<file path="src/rtl/duc_pkg.sv">
// Shared types and helpers for the fs/4 digital up-converter.
// Also used by the DDC output stage for rounding/saturation.
package duc_pkg;

  localparam int DUC_IN_W       = 20;
  localparam int DUC_OUT_W      = 12;
  localparam int DUC_SHIFT      = 8;
  localparam int DUC_FIFO_DEPTH = 4;
  localparam int DUC_PRF_WIDTH  = 4;

  typedef enum logic [1:0] {
    PH_I_POS = 2'd0,
    PH_Q_NEG = 2'd1,
    PH_I_NEG = 2'd2,
    PH_Q_POS = 2'd3
  } phase_t;

  typedef enum logic {
    IDLE = 1'b0,
    RUN  = 1'b1
  } state_t;

  // Round half-up, arithmetic shift, clip to a signed out_w range.
  function automatic logic signed [31:0] sat_round(
    input logic signed [31:0] y,
    input int                 shift,
    input int                 out_w
  );
    logic signed [31:0] r;
    logic signed [31:0] hi;
    logic signed [31:0] lo;
    r  = (y + (32'sd1 <<< (shift - 1))) >>> shift;
    hi = (32'sd1 <<< (out_w - 1)) - 32'sd1;
    lo = -(32'sd1 <<< (out_w - 1));
    if (r > hi) return hi;
    if (r < lo) return lo;
    return r;
  endfunction

endpackage

</file>
<file path="src/rtl/duc_fifo.sv">
// Small synchronous FIFO feeding the up-converter.
// Push when full and pop when empty are both ignored.
module duc_fifo #(
  parameter int W     = 41,
  parameter int DEPTH = 4
) (
  input  logic                       i_clk,
  input  logic                       i_rst,
  input  logic                       i_push,
  input  logic                       i_pop,
  input  logic [W-1:0]               i_data,
  output logic [W-1:0]               o_head,
  output logic [$clog2(DEPTH):0]     o_count,
  output logic                       o_full,
  output logic                       o_empty
);

  localparam int AW = $clog2(DEPTH);
  localparam int CW = AW + 1;

  logic [W-1:0]  r_mem [DEPTH];
  logic [AW-1:0] r_wr;
  logic [AW-1:0] r_rd;
  logic [CW-1:0] r_count;
  logic          w_push;
  logic          w_pop;

  assign o_full  = (r_count == CW'(DEPTH));
  assign o_empty = (r_count == '0);
  assign w_push  = i_push && !o_full;
  assign w_pop   = i_pop && !o_empty;
  assign o_head  = r_mem[r_rd];
  assign o_count = r_count;

  always_ff @(posedge i_clk) begin
    if (w_push) r_mem[r_wr] <= i_data;
  end

  always_ff @(posedge i_clk) begin
    if (i_rst) begin
      r_wr    <= '0;
      r_rd    <= '0;
      r_count <= '0;
    end else begin
      if (w_push) r_wr <= r_wr + 1'b1;
      if (w_pop)  r_rd <= r_rd + 1'b1;
      r_count <= r_count + CW'(w_push) - CW'(w_pop);
    end
  end

endmodule

</file>
<file path="src/rtl/duc.sv">
// fs/4 digital up-converter: x4 linear interpolation, mix by
// +I,-Q,-I,+Q, round/saturate to a real DAC sample stream.
module duc
  import duc_pkg::*;
#(
  parameter int IN_W       = DUC_IN_W,
  parameter int OUT_W      = DUC_OUT_W,
  parameter int SHIFT      = DUC_SHIFT,
  parameter int FIFO_DEPTH = DUC_FIFO_DEPTH,
  parameter int PRF_WIDTH  = DUC_PRF_WIDTH
) (
  input  logic                    Clk_160,
  input  logic                    Rst,
  input  logic signed [IN_W-1:0]  Data_I_in,
  input  logic signed [IN_W-1:0]  Data_Q_in,
  input  logic                    Prf_in,
  input  logic                    In_valid,
  output logic                    In_ready,
  output logic signed [OUT_W-1:0] Data_out,
  output logic                    Out_valid,
  output logic                    Prf_out,
  output logic                    Underflow
);

  localparam int EW = 2 * IN_W + 1;
  localparam int CW = $clog2(FIFO_DEPTH) + 1;
  localparam int VW = IN_W + 3;
  localparam int PW = $clog2(PRF_WIDTH + 1);

  logic                    w_push;
  logic                    w_pop;
  logic                    w_full;
  logic                    w_empty;
  logic                    w_underflow;
  logic [EW-1:0]           w_head;
  logic [CW-1:0]           w_count;
  logic [CW-1:0]           w_count_nx;
  logic                    w_head_prf;
  logic signed [IN_W-1:0]  w_head_i;
  logic signed [IN_W-1:0]  w_head_q;

  state_t                  r_state;
  state_t                  w_state_nx;
  phase_t                  r_phase;
  logic                    r_in_ready;
  logic signed [IN_W-1:0]  r_prev_i;
  logic signed [IN_W-1:0]  r_prev_q;
  logic signed [IN_W-1:0]  r_cur_i;
  logic signed [IN_W-1:0]  r_cur_q;
  logic                    r_cur_prf;

  duc_fifo #(
    .W     (EW),
    .DEPTH (FIFO_DEPTH)
  ) u_fifo (
    .i_clk   (Clk_160),
    .i_rst   (Rst),
    .i_push  (w_push),
    .i_pop   (w_pop),
    .i_data  ({Prf_in, Data_I_in, Data_Q_in}),
    .o_head  (w_head),
    .o_count (w_count),
    .o_full  (w_full),
    .o_empty (w_empty)
  );

  assign w_head_prf = w_head[EW-1];
  assign w_head_i   = w_head[EW-2 -: IN_W];
  assign w_head_q   = w_head[IN_W-1:0];
  assign w_push     = In_valid && r_in_ready;
  assign w_count_nx = w_count
                    + CW'(w_push && !w_full)
                    - CW'(w_pop && !w_empty);

  always_comb begin
    w_state_nx  = r_state;
    w_pop       = 1'b0;
    w_underflow = 1'b0;
    unique case (r_state)
      IDLE: begin
        if (!w_empty) begin
          w_pop      = 1'b1;
          w_state_nx = RUN;
        end
      end
      RUN: begin
        if (r_phase == PH_Q_POS) begin
          if (!w_empty) begin
            w_pop = 1'b1;
          end else begin
            w_underflow = 1'b1;
            w_state_nx  = IDLE;
          end
        end
      end
    endcase
  end

  always_ff @(posedge Clk_160) begin
    if (Rst) r_state <= IDLE;
    else     r_state <= w_state_nx;
  end

  always_ff @(posedge Clk_160) begin
    if (Rst) begin
      r_phase    <= PH_I_POS;
      r_in_ready <= 1'b0;
      r_prev_i   <= '0;
      r_prev_q   <= '0;
      r_cur_i    <= '0;
      r_cur_q    <= '0;
      r_cur_prf  <= 1'b0;
    end else begin
      r_in_ready <= (w_count_nx < CW'(FIFO_DEPTH));
      if (r_state == RUN) r_phase <= phase_t'(r_phase + 2'd1);
      else                r_phase <= PH_I_POS;
      if (w_pop) begin
        // a fresh start from IDLE ramps up from zero
        r_prev_i  <= (r_state == RUN) ? r_cur_i : '0;
        r_prev_q  <= (r_state == RUN) ? r_cur_q : '0;
        r_cur_i   <= w_head_i;
        r_cur_q   <= w_head_q;
        r_cur_prf <= w_head_prf;
      end else if (w_underflow) begin
        r_prev_i  <= '0;
        r_prev_q  <= '0;
        r_cur_i   <= '0;
        r_cur_q   <= '0;
        r_cur_prf <= 1'b0;
      end
    end
  end

  logic                   w_sel_i;
  logic signed [IN_W-1:0] w_p;
  logic signed [IN_W-1:0] w_c;
  logic signed [VW-1:0]   w_px;
  logic signed [VW-1:0]   w_cx;
  logic signed [VW-1:0]   w_d;
  logic signed [VW-1:0]   w_kd;
  logic signed [VW-1:0]   w_v;

  assign w_sel_i = ~r_phase[0];
  assign w_p     = w_sel_i ? r_prev_i : r_prev_q;
  assign w_c     = w_sel_i ? r_cur_i : r_cur_q;
  assign w_px    = {{3{w_p[IN_W-1]}}, w_p};
  assign w_cx    = {{3{w_c[IN_W-1]}}, w_c};
  assign w_d     = w_cx - w_px;

  always_comb begin
    w_kd = '0;
    unique case (r_phase)
      PH_I_POS: w_kd = '0;
      PH_Q_NEG: w_kd = w_d;
      PH_I_NEG: w_kd = w_d <<< 1;
      PH_Q_POS: w_kd = (w_d <<< 1) + w_d;
    endcase
  end

  assign w_v = w_px + (w_kd >>> 2);

  logic signed [VW-1:0] r_s1_v;
  logic                 r_s1_neg;
  logic                 r_s1_valid;
  logic                 r_s1_prf;

  always_ff @(posedge Clk_160) begin
    if (Rst) begin
      r_s1_v     <= '0;
      r_s1_neg   <= 1'b0;
      r_s1_valid <= 1'b0;
      r_s1_prf   <= 1'b0;
    end else begin
      r_s1_v     <= w_v;
      r_s1_neg   <= (r_phase == PH_Q_NEG) || (r_phase == PH_I_NEG);
      r_s1_valid <= (r_state == RUN);
      r_s1_prf   <= (r_state == RUN) && (r_phase == PH_I_POS)
                 && r_cur_prf;
    end
  end

  logic signed [31:0]      w_vx;
  logic signed [31:0]      w_y;
  logic signed [OUT_W-1:0] r_data;
  logic                    r_out_valid;
  logic [PW-1:0]           r_prf_cnt;

  assign w_vx = {{(32-VW){r_s1_v[VW-1]}}, r_s1_v};
  assign w_y  = r_s1_neg ? -w_vx : w_vx;

  always_ff @(posedge Clk_160) begin
    if (Rst) begin
      r_data      <= '0;
      r_out_valid <= 1'b0;
      r_prf_cnt   <= '0;
    end else begin
      r_out_valid <= r_s1_valid;
      r_data      <= r_s1_valid
                   ? OUT_W'(sat_round(w_y, SHIFT, OUT_W)) : '0;
      if (r_s1_prf)              r_prf_cnt <= PW'(PRF_WIDTH);
      else if (r_prf_cnt != '0)  r_prf_cnt <= r_prf_cnt - 1'b1;
    end
  end

  assign In_ready  = r_in_ready;
  assign Data_out  = r_data;
  assign Out_valid = r_out_valid;
  assign Prf_out   = (r_prf_cnt != '0);
  assign Underflow = w_underflow;

endmodule

</file>
<file path="config.mk">
export PLATFORM = asap7
export DESIGN_NAME = duc
export DESIGN_NICKNAME = d
export VERILOG_FILES = /design/src/rtl/duc_pkg.sv /design/src/rtl/duc_fifo.sv /design/src/rtl/duc.sv
export SDC_FILE = /design/constraint.sdc
export NUM_CORES = 1
export LEC_CHECK = 0
export BUFFER_PORTS_ARGS = -buffer_cell BUFx2_ASAP7_75t_R
export CORE_AREA = 1.2 1.2 22.5 22.7
export CORNER = WC
export DETAILED_ROUTE_END_ITERATION = 8
export DIE_AREA = 0 0 23.7 23.9
export MAX_ROUTING_LAYER = M5
export PLACE_DENSITY = 0.84
export SLEW_MARGIN = 20
export SYNTH_ARGS = -nofsm -noshare
export SYNTH_HDL_FRONTEND = slang
export SYNTH_SLANG_ARGS = --single-unit
</file>
<file path="constraint.sdc">
# times in ps, capacitances in fF
create_clock -name Clk_160 -period 2070 [get_ports Clk_160]
set_clock_uncertainty 15 [all_clocks]
set_input_delay 414 -clock Clk_160 [delete_from_list [all_inputs] [get_ports Clk_160]]
set_output_delay 414 -clock Clk_160 [all_outputs]
set_load 1 [all_outputs]
</file>
<file path="asap7_excerpts/config.mk">
# Excerpt of asap7/config.mk
# The design's config.mk overrides what is set with ?=.
export DONT_USE_CELLS          = *x1p*_ASAP7* *xp*_ASAP7*
export DONT_USE_CELLS          += SDF* ICG*
export PLACE_DENSITY ?= 0.60
export MIN_ROUTING_LAYER       ?= M2
export MIN_CLK_ROUTING_LAYER   ?= M4
export MAX_ROUTING_LAYER       ?= M7
</file>
<file path="asap7_excerpts/tech.lef">
# Excerpt of asap7/lef/asap7_tech_1x_201209.lef
LAYER M2
  TYPE ROUTING ;
  DIRECTION HORIZONTAL ;
  WIDTH 0.018 ;
  PITCH 0.045 0.036 ;
END M2
LAYER M3
  TYPE ROUTING ;
  DIRECTION VERTICAL ;
  PITCH 0.036 ;
  WIDTH 0.018 ;
END M3
LAYER M4
  TYPE ROUTING ;
  DIRECTION HORIZONTAL ;
  PITCH 0.048 ;
  WIDTH 0.024 ;
END M4
LAYER M5
  TYPE ROUTING ;
  DIRECTION VERTICAL ;
  PITCH 0.048 ;
  WIDTH 0.024 ;
END M5
LAYER M6
  TYPE ROUTING ;
  DIRECTION HORIZONTAL ;
  PITCH 0.064 ;
  WIDTH 0.032 ;
END M6
LAYER M7
  TYPE ROUTING ;
  DIRECTION VERTICAL ;
  PITCH 0.064 ;
  WIDTH 0.032 ;
  TYPE ROUTING ;
  DIRECTION VERTICAL ;
END M7
# Excerpt of asap7/lef/asap7sc7p5t_28_R_1x_220121a.lef
SITE asap7sc7p5t
  CLASS CORE ;
  SIZE 0.054 BY 0.270 ;
END asap7sc7p5t
</file>
<file path="asap7_excerpts/setRC.tcl">
# Excerpt of asap7/setRC.tcl
# kohm/um and fF/um, for estimates until the routed wires are extracted.
set_layer_rc -layer M2 -resistance 4.62311E-02 -capacitance 1.84542E-01
set_layer_rc -layer M3 -resistance 3.63251E-02 -capacitance 1.53955E-01
set_layer_rc -layer M4 -resistance 2.03083E-02 -capacitance 1.89434E-01
set_layer_rc -layer M5 -resistance 1.93005E-02 -capacitance 1.71593E-01
set_layer_rc -layer M6 -resistance 1.18619E-02 -capacitance 1.76146E-01
set_layer_rc -layer M7 -resistance 1.25311E-02 -capacitance 1.47030E-01
set_wire_rc -signal -resistance 3.23151E-02 -capacitance 1.73323E-01
set_wire_rc -clock -resistance 5.13971E-02 -capacitance 1.44549E-01
</file>
<file path="asap7_excerpts/cells.lib">
/* Parts of the Liberty data used for synthesis and timing (excerpt, values as in the source). It
   holds, for a selection of cell families, the type with the most instances after synthesis of the
   first run. Some cells of the worst setup path after layout of the first run are included. Delay
   tables are given for some arcs of that path, cut to the rows and columns near its slews and
   loads. Where several tables fit an arc's edges, the slowest sets its delay; tables that set no
   delay on this path are left out. Further tables are examples, with their first few index points
   only. All files have the units and conditions of the first. Other cells, attributes and tables
   are omitted. */
/* asap7/lib/NLDM/asap7sc7p5t_AO_RVT_SS_nldm_211120.lib.gz */
library (asap7sc7p5t_AO_RVT_SS_nldm_211120) {
  delay_model : table_lookup;
  capacitive_load_unit (1,ff);
  leakage_power_unit : "1pW";
  time_unit : "1ps";
  voltage_unit : "1V";
  nom_temperature : 100;
  nom_voltage : 0.63;
  operating_conditions (PVT_0P63V_100C) {
    process : 1;
    temperature : 100;
    voltage : 0.63;
  }
  lu_table_template (delay_template_7x7_x1) {
    variable_1 : input_net_transition;
    variable_2 : total_output_net_capacitance;
  }
  power_lut_template (power_template_7x7_x1) {
    variable_1 : input_transition_time;
    variable_2 : total_output_net_capacitance;
  }
  cell (AO21x1_ASAP7_75t_R) {
    area : 0.08748;
    leakage_power () {
      value : 1595.57;
    }
    pin (Y) {
      direction : output;
      function : "(A1 * A2) + (B)";
      internal_power () {
        related_pin : "B";
        when : "(!A1 * !A2)";
        rise_power (power_template_7x7_x1) {
          index_1 ("5, 10, 20");
          index_2 ("0.72, 1.44, 2.88");
          values ( \
            "0.0825674, 0.085276, 0.087346", \
            "0.0801757, 0.0829891, 0.0852547", \
            "0.0757783, 0.0782676, 0.0810863" \
          );
        }
      }
    }
    pin (A1) {
      direction : input;
      capacitance : 0.514506;
      rise_capacitance : 0.514506;
      fall_capacitance : 0.50706;
    }
    pin (A2) {
      direction : input;
      capacitance : 0.528252;
      rise_capacitance : 0.528014;
      fall_capacitance : 0.528252;
    }
    pin (B) {
      direction : input;
      capacitance : 0.529141;
      rise_capacitance : 0.525341;
      fall_capacitance : 0.529141;
    }
  }
  cell (AO32x1_ASAP7_75t_R) {
    area : 0.11664;
    pin (Y) {
      direction : output;
      function : "(A1 * A2 * A3) + (B1 * B2)";
      timing () {
        related_pin : "A3";
        timing_sense : positive_unate;
        timing_type : combinational;
        when : "(A1 * A2 * B1 * !B2)";
        cell_rise (delay_template_7x7_x1) {
          index_1 ("20, 40");
          index_2 ("1.44, 2.88");
          values ( \
            "42.633, 52.9088", \
            "46.4387, 56.7447" \
          );
        }
      }
    }
    pin (A1) {
      direction : input;
      capacitance : 0.466978;
      rise_capacitance : 0.464106;
      fall_capacitance : 0.466978;
    }
    pin (A2) {
      direction : input;
      capacitance : 0.382854;
      rise_capacitance : 0.382854;
      fall_capacitance : 0.380172;
    }
    pin (A3) {
      direction : input;
      capacitance : 0.431154;
      rise_capacitance : 0.431154;
      fall_capacitance : 0.427334;
    }
    pin (B1) {
      direction : input;
      capacitance : 0.415392;
      rise_capacitance : 0.415392;
      fall_capacitance : 0.415157;
    }
    pin (B2) {
      direction : input;
      capacitance : 0.373094;
      rise_capacitance : 0.373094;
      fall_capacitance : 0.368904;
    }
  }
}
/* asap7/lib/NLDM/asap7sc7p5t_INVBUF_RVT_SS_nldm_220122.lib.gz */
library (asap7sc7p5t_INVBUF_RVT_SS_nldm_211120) {
  lu_table_template (delay_template_7x7_x1) {
    variable_1 : input_net_transition;
    variable_2 : total_output_net_capacitance;
  }
  cell (INVx1_ASAP7_75t_R) {
    area : 0.04374;
    leakage_power () {
      value : 707.158;
    }
    pin (Y) {
      direction : output;
      function : "!A";
      timing () {
        related_pin : "A";
        timing_sense : negative_unate;
        timing_type : combinational;
        cell_fall (delay_template_7x7_x1) {
          index_1 ("20, 40, 80, 160");
          index_2 ("1.44, 2.88");
          values ( \
            "17.2632, 24.2587", \
            "23.5335, 31.9242", \
            "32.2549, 44.0278", \
            "43.8698, 60.0924" \
          );
        }
      }
    }
    pin (A) {
      direction : input;
      capacitance : 0.578766;
      rise_capacitance : 0.578766;
      fall_capacitance : 0.578112;
    }
  }
}
/* asap7/lib/NLDM/asap7sc7p5t_OA_RVT_SS_nldm_211120.lib.gz */
library (asap7sc7p5t_OA_RVT_SS_nldm_211120) {
  lu_table_template (delay_template_7x7_x1) {
    variable_1 : input_net_transition;
    variable_2 : total_output_net_capacitance;
  }
  cell (OA21x2_ASAP7_75t_R) {
    area : 0.10206;
    pin (Y) {
      direction : output;
      function : "(A1 * B) + (A2 * B)";
      timing () {
        related_pin : "A1";
        timing_sense : positive_unate;
        timing_type : combinational;
        cell_rise (delay_template_7x7_x1) {
          index_1 ("20, 40, 80");
          index_2 ("1.44, 2.88");
          values ( \
            "35.1807, 40.9632", \
            "41.7221, 47.4843", \
            "52.1148, 57.9889" \
          );
        }
      }
    }
    pin (A1) {
      direction : input;
      capacitance : 0.513005;
      rise_capacitance : 0.508331;
      fall_capacitance : 0.513005;
    }
    pin (A2) {
      direction : input;
      capacitance : 0.542924;
      rise_capacitance : 0.542924;
      fall_capacitance : 0.542145;
    }
    pin (B) {
      direction : input;
      capacitance : 0.531608;
      rise_capacitance : 0.531608;
      fall_capacitance : 0.525547;
    }
  }
}
/* asap7/lib/NLDM/asap7sc7p5t_SEQ_RVT_SS_nldm_220123.lib */
library (asap7sc7p5t_SEQ_RVT_SS_nldm_220123) {
  lu_table_template (delay_template_7x7) {
    variable_1 : input_net_transition;
    variable_2 : total_output_net_capacitance;
  }
  power_lut_template (passive_power_template_7x1) {
    variable_1 : input_transition_time;
  }
  cell (DFFHQNx1_ASAP7_75t_R) {
    area : 0.2916;
    leakage_power () {
      value : 3148.24;
    }
    pin (QN) {
      direction : output;
      function : "IQN";
    }
    pin (CLK) {
      direction : input;
      capacitance : 0.446638;
      rise_capacitance : 0.446567;
      fall_capacitance : 0.446638;
      internal_power () {
        when : "(!D * !QN)";
        fall_power (passive_power_template_7x1) {
          index_1 ("5, 10, 20");
          values ( \
            "0.451302, 0.449199, 0.445102" \
          );
        }
      }
    }
    pin (D) {
      direction : input;
      capacitance : 0.524726;
      rise_capacitance : 0.524726;
      fall_capacitance : 0.518657;
    }
    ff (IQN,IQNN) {
      clocked_on : "CLK";
      next_state : "!D";
    }
  }
  cell (DFFHQNx3_ASAP7_75t_R) {
    area : 0.32076;
    pin (QN) {
      direction : output;
      function : "IQN";
      timing () {
        related_pin : "CLK";
        timing_sense : non_unate;
        timing_type : rising_edge;
        cell_fall (delay_template_7x7) {
          index_1 ("20, 40");
          index_2 ("23.04, 46.08, 92.16");
          values ( \
            "172.727, 216.691, 294.949", \
            "179.669, 223.633, 301.893" \
          );
        }
      }
    }
    pin (CLK) {
      direction : input;
      capacitance : 0.447474;
      rise_capacitance : 0.447474;
      fall_capacitance : 0.446853;
    }
    pin (D) {
      direction : input;
      capacitance : 0.52504;
      rise_capacitance : 0.52504;
      fall_capacitance : 0.518945;
    }
    ff (IQN,IQNN) {
      clocked_on : "CLK";
      next_state : "!D";
    }
  }
}
/* asap7/lib/NLDM/asap7sc7p5t_SIMPLE_RVT_SS_nldm_211120.lib.gz */
library (asap7sc7p5t_SIMPLE_RVT_SS_nldm_211120) {
  lu_table_template (delay_template_7x7_x1) {
    variable_1 : input_net_transition;
    variable_2 : total_output_net_capacitance;
  }
  cell (FAx1_ASAP7_75t_R) {
    area : 0.20412;
    pin (CON) {
      direction : output;
      function : "(!A * !B) + (!A * !CI) + (!B * !CI)";
      timing () {
        related_pin : "A";
        timing_sense : negative_unate;
        timing_type : combinational;
        when : "(B * !CI)";
        cell_rise (delay_template_7x7_x1) {
          index_1 ("40, 80");
          index_2 ("5.76, 11.52");
          values ( \
            "103.844, 177.12", \
            "113.927, 187.63" \
          );
        }
      }
    }
    pin (SN) {
      direction : output;
      function : "(A * B * !CI) + (A * !B * CI) + (!A * B * CI) + (!A * !B * !CI)";
    }
    pin (A) {
      direction : input;
      capacitance : 1.68142;
      rise_capacitance : 1.68142;
      fall_capacitance : 1.67812;
    }
    pin (B) {
      direction : input;
      capacitance : 1.83977;
      rise_capacitance : 1.83875;
      fall_capacitance : 1.83977;
    }
    pin (CI) {
      direction : input;
      capacitance : 1.3961;
      rise_capacitance : 1.3915;
      fall_capacitance : 1.3961;
    }
  }
  cell (NAND2x1_ASAP7_75t_R) {
    area : 0.08748;
    leakage_power () {
      value : 1019.9;
    }
    pin (Y) {
      direction : output;
      function : "(!A) + (!B)";
    }
    pin (A) {
      direction : input;
      capacitance : 0.924899;
      rise_capacitance : 0.924899;
      fall_capacitance : 0.89242;
    }
    pin (B) {
      direction : input;
      capacitance : 0.924444;
      rise_capacitance : 0.924352;
      fall_capacitance : 0.924444;
    }
  }
  cell (NOR2x1_ASAP7_75t_R) {
    area : 0.08748;
    leakage_power () {
      value : 1352.53;
    }
    pin (Y) {
      direction : output;
      function : "(!A * !B)";
    }
    pin (A) {
      direction : input;
      capacitance : 0.940205;
      rise_capacitance : 0.913092;
      fall_capacitance : 0.940205;
    }
    pin (B) {
      direction : input;
      capacitance : 0.955654;
      rise_capacitance : 0.955654;
      fall_capacitance : 0.953931;
    }
  }
  cell (XNOR2x2_ASAP7_75t_R) {
    area : 0.16038;
    pin (Y) {
      direction : output;
      function : "(A * B) + (!A * !B)";
      timing () {
        related_pin : "B";
        timing_sense : negative_unate;
        timing_type : combinational;
        when : "!A";
        cell_rise (delay_template_7x7_x1) {
          index_1 ("10, 20, 40");
          index_2 ("2.88, 5.76, 11.52");
          values ( \
            "49.056, 58.6787, 77.3377", \
            "52.0103, 61.6559, 80.3066", \
            "57.6436, 67.4198, 85.9809" \
          );
        }
      }
    }
    pin (A) {
      direction : input;
      capacitance : 0.902191;
      rise_capacitance : 0.901377;
      fall_capacitance : 0.902191;
    }
    pin (B) {
      direction : input;
      capacitance : 0.858791;
      rise_capacitance : 0.858791;
      fall_capacitance : 0.773648;
    }
  }
}
</file>
## After elaboration in Yosys (flattened, before gate mapping)

Memory sizes are Yosys's and may differ from the RTL's. A register that Yosys moved wholly into a read port is not among the register bits.
Index checks and enable logic that the tools add are counted.

| word-level totals | value |
|---|---|
| bits in latches | 0 |
| bits in read-only memories | 0 |
| memories kept | 1 |
| bits in writable memories | 164 |
| register bits | 133 |
| logic and storage cells | 92 |
| output and inout port bits | 16 |

Memories:

| name | words | bits a word | read ports | clocked after memory_dff | write ports | line | text |
|---|---|---|---|---|---|---|---|
| u_fifo.r_mem | 4 | 41 | 1 | 1 | 1 | duc_fifo.sv:21 | `logic [W-1:0] r_mem [DEPTH];` |

| operators by class | value |
|---|---|
| bitwise logic cells | 2 |
| multiplexer cells | 36 |
| div/mod/pow operators | 0 |
| multiply operators | 0 |
| $lt $le $gt $ge | 3 |
| $add $sub $neg | 11 |
| shift-type cells | 0 |
| equality and inequality tests | 4 |
| reduce and logical (&&, ||, !) cells | 16 |

Operators by type and width:

| cell | count |
|---|---|
| 20-bit two-way mux | 9 |
| 23-bit case mux with 4 select lines | 1 |
| 12-bit two-way mux | 4 |
| 32-bit by 9-bit adder with 32-bit output (second input constant) | 1 |
| 32-bit two-way mux | 1 |
| 22-bit negator with 32-bit output | 1 |
| 24-bit by 12-bit greater-than comparator with 1-bit output (second input constant) | 1 |
| 24-bit by 12-bit < comparator with 1-bit output (second input constant) | 1 |
| 22-bit by 21-bit adder with 23-bit output | 1 |
| 20-bit by 21-bit adder with 22-bit output | 1 |
| 20-bit by 20-bit subtractor with 21-bit output | 1 |
| 1-bit two-way mux | 15 |
| 2-bit by 1-bit adder with 2-bit output (second input constant) | 3 |
| 3-bit two-way mux | 2 |
| 2-bit OR reduction | 3 |
| 1-bit logical AND | 5 |
| 2-bit == test (second input constant) | 2 |
| 2-bit two-way mux | 2 |
| 1-bit case mux with 2 select lines | 2 |
| 2-bit nonzero test | 2 |
| 3-bit by 1-bit adder with 3-bit output | 1 |
| 3-bit == test (second input constant) | 1 |
| 3-bit zero test | 1 |
| 3-bit < comparator (second input constant) | 1 |
| 8 further kinds | 10 |

## Longest topological paths before layout

Gate-level depths: netlist of the first run.

| logic depth | value |
|---|---|
| word-level depth | 10 |
| gate-level depth with buffers | 32 |

## Modules after synthesis

A second synthesis of the first run with hierarchy kept.

| second synthesis, totals | value |
|---|---|
| cell total of the unflattened synthesis | 2222 |
| area total of the unflattened synthesis | 280.505 µm² |

By module, submodules not included:

| module | cells an instance | area an instance (µm²) | instances | seq. area each (µm²) |
|---|---|---|---|---|
| duc | 1317 | 162.800 | 1 | 36.158 |
| duc_fifo | 905 | 117.704 | 1 | 50.447 |

## Worst setup path before layout of the first run

OpenSTA, ideal clock, no wires.

| path | value |
|---|---|
| path type | reg-to-reg |
| from | register r_phase[0] |
| to | register r_s1_v[16] |
| setup time | 28.1 ps |
| data arrival time | 1490.9 ps |
| slack | 535.9 ps |
| buffers on the path | 6 |
| stages on the path, launching flop included | 33 |
| period minus slack after synthesis | 1534.1 ps |
| path through | DFFHQNx1 -> INVx3 -> BUFx3 -> BUFx3 -> BUFx2 -> BUFx2 -> BUFx2 -> BUFx2 -> AO21x1 -> FAx1 -> INVx1 -> OR3x1 -> OA21x2 -> AO21x1 -> XNOR2x2 -> INVx2 -> FAx1 -> NAND2x1 -> OA211x2 -> AO21x1 -> FAx1 -> INVx1 -> FAx1 -> MAJx2 -> MAJx2 -> AOI221x1 -> OA21x2 -> OA211x2 -> OA31x2 -> AO32x1 -> AO21x1 -> XNOR2x2 -> AND2x2 |

| between the ends | value |
|---|---|
| longest elaborated chain between the ends | 5 |
| elaborated cells between the ends (all ways) | 10 |
| those cells by class | add/sub: 3; eq/ne: 3; mux: 3; reduce/logical: 1 |

RTL lines:

| what | line | text |
|---|---|---|
| start, declared | duc.sv:44 | `phase_t r_phase;` |
| start signal, assigned | duc.sv:115 | `if (r_state == RUN) r_phase <= phase_t'(r_phase + 2'd1);` |
| 20-bit two-way mux, on equally long branches | duc.sv:145, duc.sv:144 |  |
| 20-bit by 20-bit subtractor with 21-bit output | duc.sv:148 | `assign w_d = w_cx - w_px;` |
| 22-bit by 21-bit adder with 23-bit output | duc.sv:156 | `PH_Q_POS: w_kd = (w_d <<< 1) + w_d;` |
| 23-bit case mux with 4 select lines | duc.sv:152 | `unique case (r_phase)` |
| 20-bit by 21-bit adder with 22-bit output (*) | duc.sv:160 | `assign w_v = w_px + (w_kd >>> 2);` |
| end signal, assigned | duc.sv:174 | `r_s1_v <= w_v;` |
| end, declared | duc.sv:162 | `logic signed [VW-1:0] r_s1_v;` |

Mark *: on every way between the ends. The rest lies on a longest branch, timed or not.
A chain may end at the register's enable or synchronous reset.

## Final worst setup path of the first run

| path | value |
|---|---|
| from | register r_phase[0] |
| to | register r_s1_v[18] |

Same word-level chain as after synthesis.

## Use of the excerpt's cells after synthesis of the first run

Instances and area:

| cell type | count | area of all instances (µm²) |
|---|---|---|
| DFFHQNx1 | 297 | 86.605 |
| AO21x1 | 257 | 22.482 |
| NOR2x1 | 240 | 20.995 |
| NAND2x1 | 153 | 13.384 |
| INVx1 | 146 | 6.386 |
| OA21x2 | 128 | 13.064 |
| XNOR2x2 | 70 | 11.227 |
| AO32x1 | 15 | 1.750 |
| FAx1 | 7 | 1.429 |
| types not in the excerpt (40) | 825 | 91.592 |
| total | 2138 | 268.914 |

## Slew, load and delay along the final worst setup path of the first run

Loads are pin plus wire capacitance. Wire resistance can move a delay away from a plain table lookup.

| start of the path | value |
|---|---|
| path type | reg-to-reg |
| launch clock arrival | 129.0 ps |

Arcs:

| cell type | timing arc | edge in and out | wire delay to the input (ps) | input slew (ps) | fanout | output load (fF) | arc delay (ps) | output arrival (ps) |
|---|---|---|---|---|---|---|---|---|
| DFFHQNx3 | CLK->QN | rise->fall | 0.0 | 22.6 | 32 | 24.68 | 175.1 | 304.1 |
| INVx4 | A->Y | fall->rise | 3.5 | 131.6 | 55 | 44.90 | 119.3 | 426.9 |
| AO21x1 | A2->Y | rise->rise | 7.3 | 196.8 | 3 | 3.68 | 77.2 | 511.4 |
| INVx1 | A->Y | rise->fall | 0.3 | 62.5 | 1 | 1.89 | 31.6 | 543.3 |
| FAx1 | B->CON | fall->rise | 0.1 | 34.6 | 3 | 2.24 | 59.6 | 603.0 |
| INVx1 | A->Y | rise->fall | 0.2 | 93.9 | 2 | 1.52 | 34.9 | 638.1 |
| OR3x1 | B->Y | fall->fall | 0.1 | 37.5 | 1 | 0.67 | 49.0 | 687.2 |
| OA21x2 | B->Y | fall->fall | 0.1 | 21.1 | 3 | 2.70 | 34.6 | 721.9 |
| AO21x1 | A1->Y | fall->fall | 0.1 | 24.3 | 2 | 1.56 | 40.4 | 762.5 |
| XNOR2x2 | B->Y | fall->rise | 0.2 | 23.7 | 8 | 6.57 | 64.7 | 827.4 |
| INVx2 | A->Y | rise->fall | 0.7 | 56.4 | 8 | 6.80 | 39.0 | 867.0 |
| FAx1 | A->CON | fall->rise | 0.4 | 46.3 | 10 | 6.59 | 115.7 | 983.1 |
| [5 not listed] | - | - | - | - | - | - | - | - |
| INVx1 | A->Y | fall->rise | 0.1 | 69.3 | 1 | 1.89 | 37.5 | 1223.0 |
| FAx1 | B->CON | rise->fall | 0.1 | 45.9 | 2 | 1.64 | 44.2 | 1267.3 |
| MAJx2 | A->Y | fall->fall | 0.1 | 52.4 | 1 | 0.94 | 51.0 | 1318.4 |
| MAJx2 | C->Y | fall->fall | 0.1 | 17.1 | 2 | 1.88 | 46.3 | 1364.7 |
| AOI221x1 | C->Y | fall->rise | 0.2 | 21.8 | 2 | 1.60 | 31.5 | 1396.4 |
| OA21x2 | A1->Y | rise->rise | 0.1 | 52.2 | 2 | 1.18 | 43.8 | 1440.3 |
| OA211x2 | A2->Y | rise->rise | 0.1 | 17.9 | 1 | 1.24 | 40.0 | 1480.4 |
| OA31x2 | A3->Y | rise->rise | 0.1 | 20.8 | 2 | 1.48 | 41.1 | 1521.6 |
| AO32x1 | A3->Y | rise->rise | 0.1 | 21.5 | 3 | 2.27 | 48.7 | 1570.4 |
| AND4x1 | D->Y | rise->rise | 0.3 | 43.1 | 2 | 1.81 | 59.5 | 1630.1 |
| OA21x2 | A1->Y | rise->rise | 0.1 | 38.4 | 1 | 0.61 | 37.9 | 1668.2 |
| OA21x2 | A2->Y | rise->rise | 0.0 | 13.7 | 1 | 0.59 | 28.9 | 1697.1 |

| at the end point | value |
|---|---|
| data arrival time | 1697.2 ps |
| data required time | 2161.6 ps |
| slack | 464.4 ps |

==> metrics.md, run 1 <==
| Metric | Value |
|---|---|
| Drt wl/cell | `2.14 µm` |
| CTS HTree Levels | `1` |
| Post-synth top cells | `DFFHQNx1 (297), AO21x1 (257), NOR2x1 (240)` |
| Hold Path End | `r_prf_cnt[2]` |
| Clk slew on worst S/H paths | `between 20 and 25 ps` |
| Post-route ant nets | `0` |
| Final Non-Filler Cells | `2,270` |
| Slew Viols, Final | `0` |
| Startpoint Class | `flip-flop` |
| Critical Path Max Stage Delay | `175 ps` |
| Vias per cell | `~8` |
| Initial Utilization | `59.4%` |
| Num ports | `60` |
| Largest net degree at the start of global routing | `75` |
| Layout Nets | `2,151` |
| Post-synthesis async set-or-reset flop share | `0%` |
| Worst-margin pin slew | `258 ps` |
| Period Utilization, post-route | `77.6%` |
| CP endpoint kind | `flip-flop` |
| TritonRoute pass-1 iters | `4` |
| Vias in the first global route | `16,300` |
| Yosys warns | `1` |
| CTS tree | `built` |
| Largest fanout on the critical path | `55` |
| DR iter-0 viols | `a little over 600` |
| Root Buffer | `BUFx8` |
| Rel. slew slack | `19.2%` |
| Hold depth | `1` |
| Hold Path Origin | `r_s1_prf` |
| RSZ-0062 raised after global routing | `no` |
| First-pass GRT wire length | `7.77 mm` |
| Top delay family on crit path | `compound AO/OA/AOI/OAI gates` |
| Remaining routing DRC violations | `0` |
| Post-CTS Hold Buffers | `0` |
| Hold Crit Class | `reg2reg` |
| Placed cell count | `about 2,200` |
| Critical R2R Launch | `r_phase[0]` |
| Ranking of synthesized cells by area | `DFFHQNx1 (32%), AO21x1 (8.4%), NOR2x1 (7.8%)` |
| Routability cong. | `0.635` |
| R2r endpoint | `r_s1_v[18]` |
| Total Routing Usage GR | `about an eighth` |
| Clock Latency Late Sink | `135 ps` |
| Clock tree buffer depth | `3` |
| Worst Reg2Reg Path Length in Cells | `27` |
| M3 Routed Length | `around 2.5 mm` |
| Grt total ovfl | `0` |
| Die X | `23.7 µm` |
| Peak Freq | `623 MHz` |
| Minimum clock period | `1606 ps` |
| WP buf/inv | `5` |
| Cell count after synthesis | `2,138` |
| Top cell type's share of synthesized area | `32.2%` |
| Final Hold Violating Endpoints | `0` |
| # resized after CTS | `0` |
| Area grow syn2layout | `3.14%` |
| Num CTS Buffers | `18` |
| Maxcap violations | `0` |
| Ratio of cells with drive above 1 in the final layout | `about 32%` |
| Die ar. | `566 µm²` |
| Setup TNS Final | `0 ps` |
| Avg Inst Size Synth | `roughly 0.13 µm²` |
| Status | `complete, no violations` |
| Setup Viol. Count Final | `0` |
| Post-synth top area cell | `DFFHQNx1` |
| Slowest cell on the critical path | `DFFHQNx3` |
| Number of buffers added on ports | `59` |
| FF+latch count, synth | `297` |
| Core Rows | `79` |
| Arr. time, crit path | `1697 ps` |
| Clk sink count | `297` |
| Post-CTS setup buffers | `0` |
| Crit path required time | `around 2200 ps` |
| Reg2reg setup slack | `464 ps` |
| Via Count | `18,000` |
| Count leader, synth | `DFFHQNx1` |
| Primary FF master, synth | `DFFHQNx1` |
| Diode count | `0` |
| Routed wl M4 | `452 µm` |
| Final wirelength | `4.87 mm` |
| M2 WL | `about 1.9 mm` |
| Fraction of the yosys area taken by sequential cells | `about a third` |
| Core footprint | `around 450 µm²` |
| Cell Area, Synth | `about 270 µm²` |
| Die Span Y | `23.9 µm` |
| Distinct cells, synth | `49` |
| Critical path class | `reg2reg` |
| Mapped Nets | `2,189` |
| Dpl hpwl | `3.54 mm` |
[metrics by stage]
stage | cell area [µm²] | utilization, % | setup WS [ps] | hold WS (ps)
2_1_floorplan | 269 | - | 536 | 64.1
3_3_place_gp | 269 | 59.4 | 499 | 67.0
3_5_place_dp | 269 | 59.4 | 480 | 68.9
4_1_cts | 277 | 61.2 | 473 | 69.0
5_1_grt | 277 | 61.3 | 408 | 70.9
6_report | 277 | 61.3 | 464 | 68.5
[flip-flops by register name (all words and copies together), names as in the netlist, 3 cells and up, named ones only]
signal          cells
u_fifo.r_mem      164
r_cur_i            20
r_cur_q            20
r_prev_i           20
r_prev_q           20
r_s1_v             20
Data_out           12
r_prf_cnt           3
u_fifo.o_count      3
[cells in the final DEF, fill, tap and decap left out, types with 24 or more instances in the layout]
| cell | n |
|---|---|
| AND3x1 | 52 |
| XNOR2x2 | 70 |
| AO21x1 | 256 |
| DFFHQNx1 | 294 |
| AND2x2 | 140 |
| XOR2x2 | 24 |
| NOR2x1 | 240 |
| OA21x2 | 128 |
| OAI22x1 | 46 |
| OA211x2 | 103 |
| OR2x2 | 36 |
| NAND2x1 | 153 |
| AOI21x1 | 41 |
| INVx1 | 145 |
| BUFx2 | 70 |
| OR3x1 | 46 |
[per-layer routing]
metal / vias up / GRT usage (%) / part of all wire [%]
M1: 7276 / - / -
M2: 9710 / 23.7 / 38
M3: 924 / 21.7 / 51
M4: 74 / 1.94 / 9.3
M5: 0 / 1.15 / 1.5
M6: 0 / - / 0
M7: - / - / 0
[how the worst max path moves through the flow]
stage	startpoint	endpoint	slack, ps	cells after the start
after global placement	r_phase[0]	r_s1_v[18]	499	27
after floorplan	r_phase[0]	r_s1_v[16]	536	32
after global routing	r_phase[0]	r_s1_v[18]	408	27
after CTS	r_phase[0]	r_s1_v[18]	473	27
final	r_phase[0]	r_s1_v[18]	464	27
after detailed placement	r_phase[0]	r_s1_v[18]	480	27
[cell families after synthesis]
logic type,Yosys count,synth area share (%)
compound gates,699,29.5
xor+xnor,96,5.74
fa+ha+maj,26,1.46
buf+inv,287,6.38
flops,297,32.2
simple gates,733,24.8
[cell type report]
class | instances | area [µm²]
fillers | 2200 | 175
clock inverters | 7 | 1.28
repair buffers | 81 | 6.60
inverters | 148 | 6.56
multi-input cells | 1554 | 165
clock buffers | 25 | 6.46
flip-flops and latches | 297 | 86.7
well taps | 158 | 4.61
Power of run 1 is left out: the tool's default activity adds up to more than one toggle a clock period on the data nets, which glitch-free logic cannot reach.
==> inputs of run 2 (changes only) <==
--- a/config.mk
+++ b/config.mk
@@ -5,13 +5,14 @@
 export SDC_FILE = /design/constraint.sdc
 export NUM_CORES = 1
 export LEC_CHECK = 0
+export ABC_AREA = 1
 export BUFFER_PORTS_ARGS = -buffer_cell BUFx2_ASAP7_75t_R
-export CORE_AREA = 1.2 1.2 22.5 22.7
+export CORE_AREA = 1.2 1.2 23.3 23.5
 export CORNER = WC
 export DETAILED_ROUTE_END_ITERATION = 8
-export DIE_AREA = 0 0 23.7 23.9
+export DIE_AREA = 0 0 24.5 24.7
 export MAX_ROUTING_LAYER = M5
-export PLACE_DENSITY = 0.84
+export PLACE_DENSITY = 0.83
 export SLEW_MARGIN = 20
 export SYNTH_ARGS = -nofsm -noshare
 export SYNTH_HDL_FRONTEND = slang
==> constraint.sdc (replaced) <==
# times in ps, capacitances in fF
create_clock -name Clk_160 -period 1473 [get_ports Clk_160]
set_clock_uncertainty 15 [all_clocks]
set_input_delay 294.6 -clock Clk_160 [delete_from_list [all_inputs] [get_ports Clk_160]]
set_output_delay 294.6 -clock Clk_160 [all_outputs]
set_load 1 [all_outputs]
==> run 2 against run 1 <==
Non-clock buffer count increased by 3. Register-to-register slack lost 340 ps. Die area increased by 6.8%. First-iteration DRC count shrank 36%. Global-route usage grew 0.29 points. Via count rose by 3.4%. Fmax increased by 19%. Synthesized area is 2.2% higher. Critical endpoint unchanged.
==> metrics.md, run 2 <==
| Metric | Value |
|---|---|
| Status | `complete, no violations` |
| Clock tree buffer depth | `3` |
| Drt wl/cell | `just over 2 µm` |
| Maxcap violations | `0` |
| Final Hold Violating Endpoints | `0` |
| Count leader, synth | `AO21x1` |
| Arr. time, crit path | `1441 ps` |
| Setup Viol. Count Final | `0` |
| Post-synthesis async set-or-reset flop share | `0%` |
| Multi-input gate area | `~170 µm²` |
| Mapped Nets | `2,377` |
| Cell Area, Synth | `roughly 270 µm²` |
| Largest fanout on the critical path | `73` |
| Period Utilization, post-route | `between 90% and 100%` |
| FF+latch count, synth | `297` |
| Primary FF master, synth | `DFFHQNx1` |
| Slew Viols, Final | `0` |
| Layout Nets | `~2,400` |
| Post-synth top area cell | `DFFHQNx1` |
| # resized after CTS | `0` |
| Initial Utilization | `56.3%` |
| DR iter-0 viols | `396` |
| Crit path required time | `1565 ps` |
| Dpl hpwl | `3.80 mm` |
| Core footprint | `488 µm²` |
| Filler Cell Count | `2,466` |
| Via Count | `18,600` |
| Routed wl M4 | `411 µm` |
| Die Span Y | `24.7 µm` |
| Post-CTS Hold Buffers | `0` |
| Startpoint Class | `flip-flop` |
| Area grow syn2layout | `3.88%` |
| CP endpoint kind | `flip-flop` |
| Cell count after synthesis | `2,326` |
| Clock Latency Late Sink | `135 ps` |
| Peak Freq | `741 MHz` |
| TritonRoute pass-1 iters | `4` |
| Commonest non-fill, non-tap cell in the layout | `AO21x1` |
| Rel. slew slack | `15.7%` |
| Most frequent cells in the layout | `AO21x1 (354), NAND2x1 (309), DFFHQNx1 (293)` |
| Vias per cell | `7.49` |
| First-pass GRT wire length | `8.38 mm` |
| Worst-margin pin slew | `about 270 ps` |
| Diode count | `0` |
| Setup TNS Final | `0 ps` |
| Ratio of cells with drive above 1 in the final layout | `18.3%` |
| Ranking of synthesized cells by area | `DFFHQNx1 (32%), AO21x1 (11%), NAND2x1 (9.8%)` |
| Num CTS Buffers | `18` |
| Distinct cells, synth | `34` |
| Clk slew on worst S/H paths | `approximately 24 ps` |
| Core Rows | `about 80` |
| M3 Routed Length | `2.68 mm` |
| Post-CTS setup buffers | `0` |
| Die X | `24.5 µm` |
| Post-synth top cells | `AO21x1 (355), NAND2x1 (309), DFFHQNx1 (297)` |
| Number of buffers added on ports | `59` |
| Num ports | `60` |
| FF/Latch Area | `86.7 µm²` |
| Critical path class | `reg2reg` |
| Largest net degree at the start of global routing | `83` |
| Top cell type's share of synthesized area | `31.5%` |
| Routability cong. | `0.665` |
| Remaining routing DRC violations | `0` |
| Max reg flops | `164` |
| Total Routing Usage GR | `13.4%` |
| Die ar. | `605 µm²` |
| Final wirelength | `5.16 mm` |
| CTS tree | `built` |
| Root Buffer | `BUFx8` |
| Clk sink count | `297` |
| Yosys warns | `1` |
| Fraction of the yosys area taken by sequential cells | `31.5%` |
| Post-route ant nets | `0` |
| Biggest register | `u_fifo.r_mem` |
| M2 WL | `1.97 mm` |
| CTS HTree Levels | `1` |
| Vias in the first global route | `~17,000` |
| Hold Crit Class | `reg2reg` |
| Avg Inst Size Synth | `0.118 µm²` |
| Grt total ovfl | `0` |
| RSZ-0062 raised after global routing | `no` |
| Minimum clock period | `around 1300 ps` |
==> run 2: layout make-up <==
cell class / instances / share of cell area, %
flip-flops and latches: 297 / 30.4
repair buffers: 84 / 2.34
clock buffers: 27 / 2.43
inverters: 273 / 4.24
clock inverters: 5 / 0.608
well taps: 164 / 1.68
multi-input cells: 1634 / 58.3
==> run 2: final timing paths <==
kind | startpoint | to | slack, ps | depth (start not counted)
worst max-delay path | r_phase[0] | r_s1_v[18] | 124 | 26
worst min-delay path | r_s1_prf | r_prf_cnt[1] | 77 | 1
worst max register to register | r_phase[0] | r_s1_v[18] | 124 | 26
worst min register to register | r_s1_prf | r_prf_cnt[1] | 77 | 1
==> run 2: cell families (layout without fill, tap and decap cells) <==
logic type	after synthesis	in the layout	synth area share [%]
buffers and inverters	395	389	7.89
adders and majority gates	12	12	0.759
DFF	297	297	31.5
xor gates and xnor gates	108	108	6.30
AOI/OAI and AO/OA	798	798	29.8
and+or+nand+nor	716	716	23.7
==> run 2: critical path, stage by stage, from the launching register on <==
cell,delay [ps]
DFFHQNx3,113
BUFx6f,71
NAND2x1,59
OAI21x1,52
FAx1,145
BUFx2,48
INVx1,26
NOR2x1,25
AOI21x1,42
NOR2x1,37
FAx1,66
NOR2x1,29
AO221x1,60
FAx1,52
INVx1,45
FAx1,65
MAJx2,60
OAI21x1,19
NAND2x1,26
AOI21x1,25
AOI21x1,42
NOR2x1,30
OAI21x1,31
INVx2,23
NAND2x1,26
NAND3x1,18
AOI21x1,19
==> run 2: layer usage <==
| layer | share of wire, % | vias up | track usage (%) |
|---|---|---|---|
| M7 | 0 | - | - |
| M6 | 0 | 0 | - |
| M1 | - | 7547 | - |
| M2 | 38 | 10100 | 24.4 |
| M5 | 2.0 | 0 | 1.56 |
| M3 | 52 | 900 | 22.3 |
| M4 | 8.0 | 83 | 1.25 |
==> run 2: metrics by stage <==
stage / utilization [%] / hold slack (ps) / area [µm²] / cells / setup slack (ps)
6_report: 58.5 / 77.3 / 285 / 2484 / 124
2_1_floorplan: - / 72.0 / 275 / 2326 / 287
4_1_cts: 58.5 / 78.6 / 285 / 2484 / 147
3_3_place_gp: 56.7 / 76.9 / 276 / 2450 / 176
5_1_grt: 58.5 / 81.1 / 285 / 2484 / 79.3
3_5_place_dp: 56.8 / 78.3 / 277 / 2452 / 148
Power of run 2 is left out for the same reason.
==> inputs of run 3 (changes only) <==
--- a/config.mk
+++ b/config.mk
@@ -13,7 +13,9 @@
 export DIE_AREA = 0 0 24.5 24.7
 export MAX_ROUTING_LAYER = M5
 export PLACE_DENSITY = 0.83
+export RECOVER_POWER = 50
 export SLEW_MARGIN = 20
 export SYNTH_ARGS = -nofsm -noshare
 export SYNTH_HDL_FRONTEND = slang
 export SYNTH_SLANG_ARGS = --single-unit
+export TNS_END_PERCENT = 100
==> run 3 against run 2 <==
The run now ends with slew limit unresolved. Register-to-register slack lost 7 ps. Critical path depth is the same. Setup slack lost 7.4 ps. Global-route usage is the same. Sequential cell count is the same. Highest routed layer unchanged.
==> metrics.md, run 3 (synthesized netlist as in run 2, its figures left out) <==
| Metric | Value |
|---|---|
| Area after DPL | `about 280 µm²` |
| Arr. time, crit path | `between 1000 and 1500 ps` |
| Filler Cell Count | `2,474` |
| Routability cong. | `0.665` |
| Die ar. | `605 µm²` |
| Largest fanout on the critical path | `73` |
| Core footprint | `488 µm²` |
| CTS HTree Levels | `1` |
| Remaining routing DRC violations | `0` |
| Clk slew on worst S/H paths | `24 ps` |
| Area grow syn2layout | `3.76%` |
| Minimum clock period | `1356 ps` |
| Final Cell Area | `285 µm²` |
| Diode count | `0` |
| Most frequent cells in the layout | `AO21x1 (354), NAND2x1 (309), DFFHQNx1 (293)` |
| Critical path class | `reg2reg` |
| Commonest non-fill, non-tap cell in the layout | `AO21x1` |
| WHS | `a little under 80 ps` |
| Failing checks | `slew limit` |
| Largest net degree at the start of global routing | `83` |
| Layout Nets | `2,359` |
| Post-CTS setup buffers | `0` |
| Maxcap violations | `0` |
| Clock tree buffer depth | `3` |
| Num CTS Buffers | `18` |
| Slew Viols, Final | `292` |
| Setup TNS Final | `0 ps` |
| RSZ-0062 raised after global routing | `no` |
| Root Buffer | `BUFx8` |
| Clock Latency Late Sink | `135 ps` |
| Final Hold Violating Endpoints | `0` |
| # resized after CTS | `0` |
| Peak Freq | `737 MHz` |
| Number of buffers added on ports | `between 50 and 60` |
| Grt total ovfl | `0` |
| Worst-margin pin slew | `between 600 and 700 ps` |
| Vias per cell | `7.51` |
| Rel. slew slack | `-95.8%` |
| Drt wl/cell | `around 2.1 µm` |
| Biggest register | `u_fifo.r_mem` |
| Core Rows | `82` |
| Via Count | `18,700` |
| CTS tree | `built` |
| Startpoint Class | `flip-flop` |
| Initial Utilization | `56.3%` |
| Dpl hpwl | `3.80 mm` |
| CP endpoint kind | `flip-flop` |
| Vias in the first global route | `about 17,000` |
| Setup Viol. Count Final | `0` |
| Hold Crit Class | `reg2reg` |
| Ratio of cells with drive above 1 in the final layout | `18.2%` |
| Crit path required time | `1561 ps` |
| Post-route ant nets | `0` |
| Status | `finished with violations` |
| Period Utilization, post-route | `about 92%` |
| TritonRoute pass-1 iters | `4` |
| Die X | `24.5 µm` |
| Die Span Y | `around 25 µm` |
| DR iter-0 viols | `387` |
| First-pass GRT wire length | `8.38 mm` |
| Post-CTS Hold Buffers | `0` |
| Total Routing Usage GR | `between 10 and 15%` |
| Num ports | `60` |
| Max reg flops | `164` |
| Final wirelength | `5.17 mm` |
| Clk sink count | `297` |
## run 3: cell types whose count changed in the layout (fill, tap and decap cells not counted)
cell | before | now
BUFx3 | 1 | 0
NOR2x1 | 232 | 233
BUFx6f | 4 | 2
BUFx4 | 1 | 0
BUFx5 | 2 | 1
INVx1 | 262 | 264
INVx2 | 10 | 8
BUFx2 | 76 | 81
NOR2x2 | 5 | 4
## run 3: worst paths after layout
check        depth (start not counted)           end  slack (ps)  startpoint
max reg2reg                         26    r_s1_v[18]         117  r_phase[0]
max                                 26    r_s1_v[18]         117  r_phase[0]
min                                  1  r_prf_cnt[1]          77    r_s1_prf
min reg2reg                          1  r_prf_cnt[1]          77    r_s1_prf
## run 3: area by class of cell
type | count | area (µm²) | share of cell area (%)
clock inverters | 5 | 1.74 | 0.608
multi-input cells | 1634 | 167 | 58.4
clock buffers | 27 | 6.93 | 2.43
repair buffers | 84 | 6.44 | 2.26
inverters | 273 | 12.1 | 4.24
flip-flops and latches | 297 | 86.7 | 30.4
well taps | 164 | 4.78 | 1.68
## run 3: worst max-delay path: stages (launching register included)
cell and delay [ps]:
DFFHQNx3 113, BUFx6f 67, NAND2x1 60, OAI21x1 52, FAx1 146, BUFx2 49, INVx1 26, NOR2x1 25
AOI21x1 42, NOR2x1 37, FAx1 66, NOR2x1 29, AO221x1 60, FAx1 52, INVx1 45, FAx1 65
MAJx2 60, OAI21x1 19, NAND2x1 26, AOI21x1 25, AOI21x1 44, NOR2x1 30, OAI21x1 31, INVx2 23
NAND2x1 26, NAND3x1 18, AOI21x1 19
## run 3: metal layers
layer | wire length, µm | part of all wire (%) | track usage [%] | vias up
M1 | - | - | - | 7547
M5 | 106 | 2.1 | 1.56 | 0
M6 | 0 | 0 | - | 0
M7 | 0 | 0 | - | -
M3 | 2680 | 52 | 22.3 | 906
M4 | 417 | 8.1 | 1.25 | 85
M2 | 1970 | 38 | 24.4 | 10100
## run 3: through the flow
step	util [%]	setup WS, ps	cells
2_1_floorplan	-	287	2326
3_3_place_gp	56.7	176	2450
3_5_place_dp	56.8	148	2452
4_1_cts	58.5	147	2484
5_1_grt	58.5	77.4	2484
6_report	58.5	117	2484
Power of run 3 is left out for the same reason.
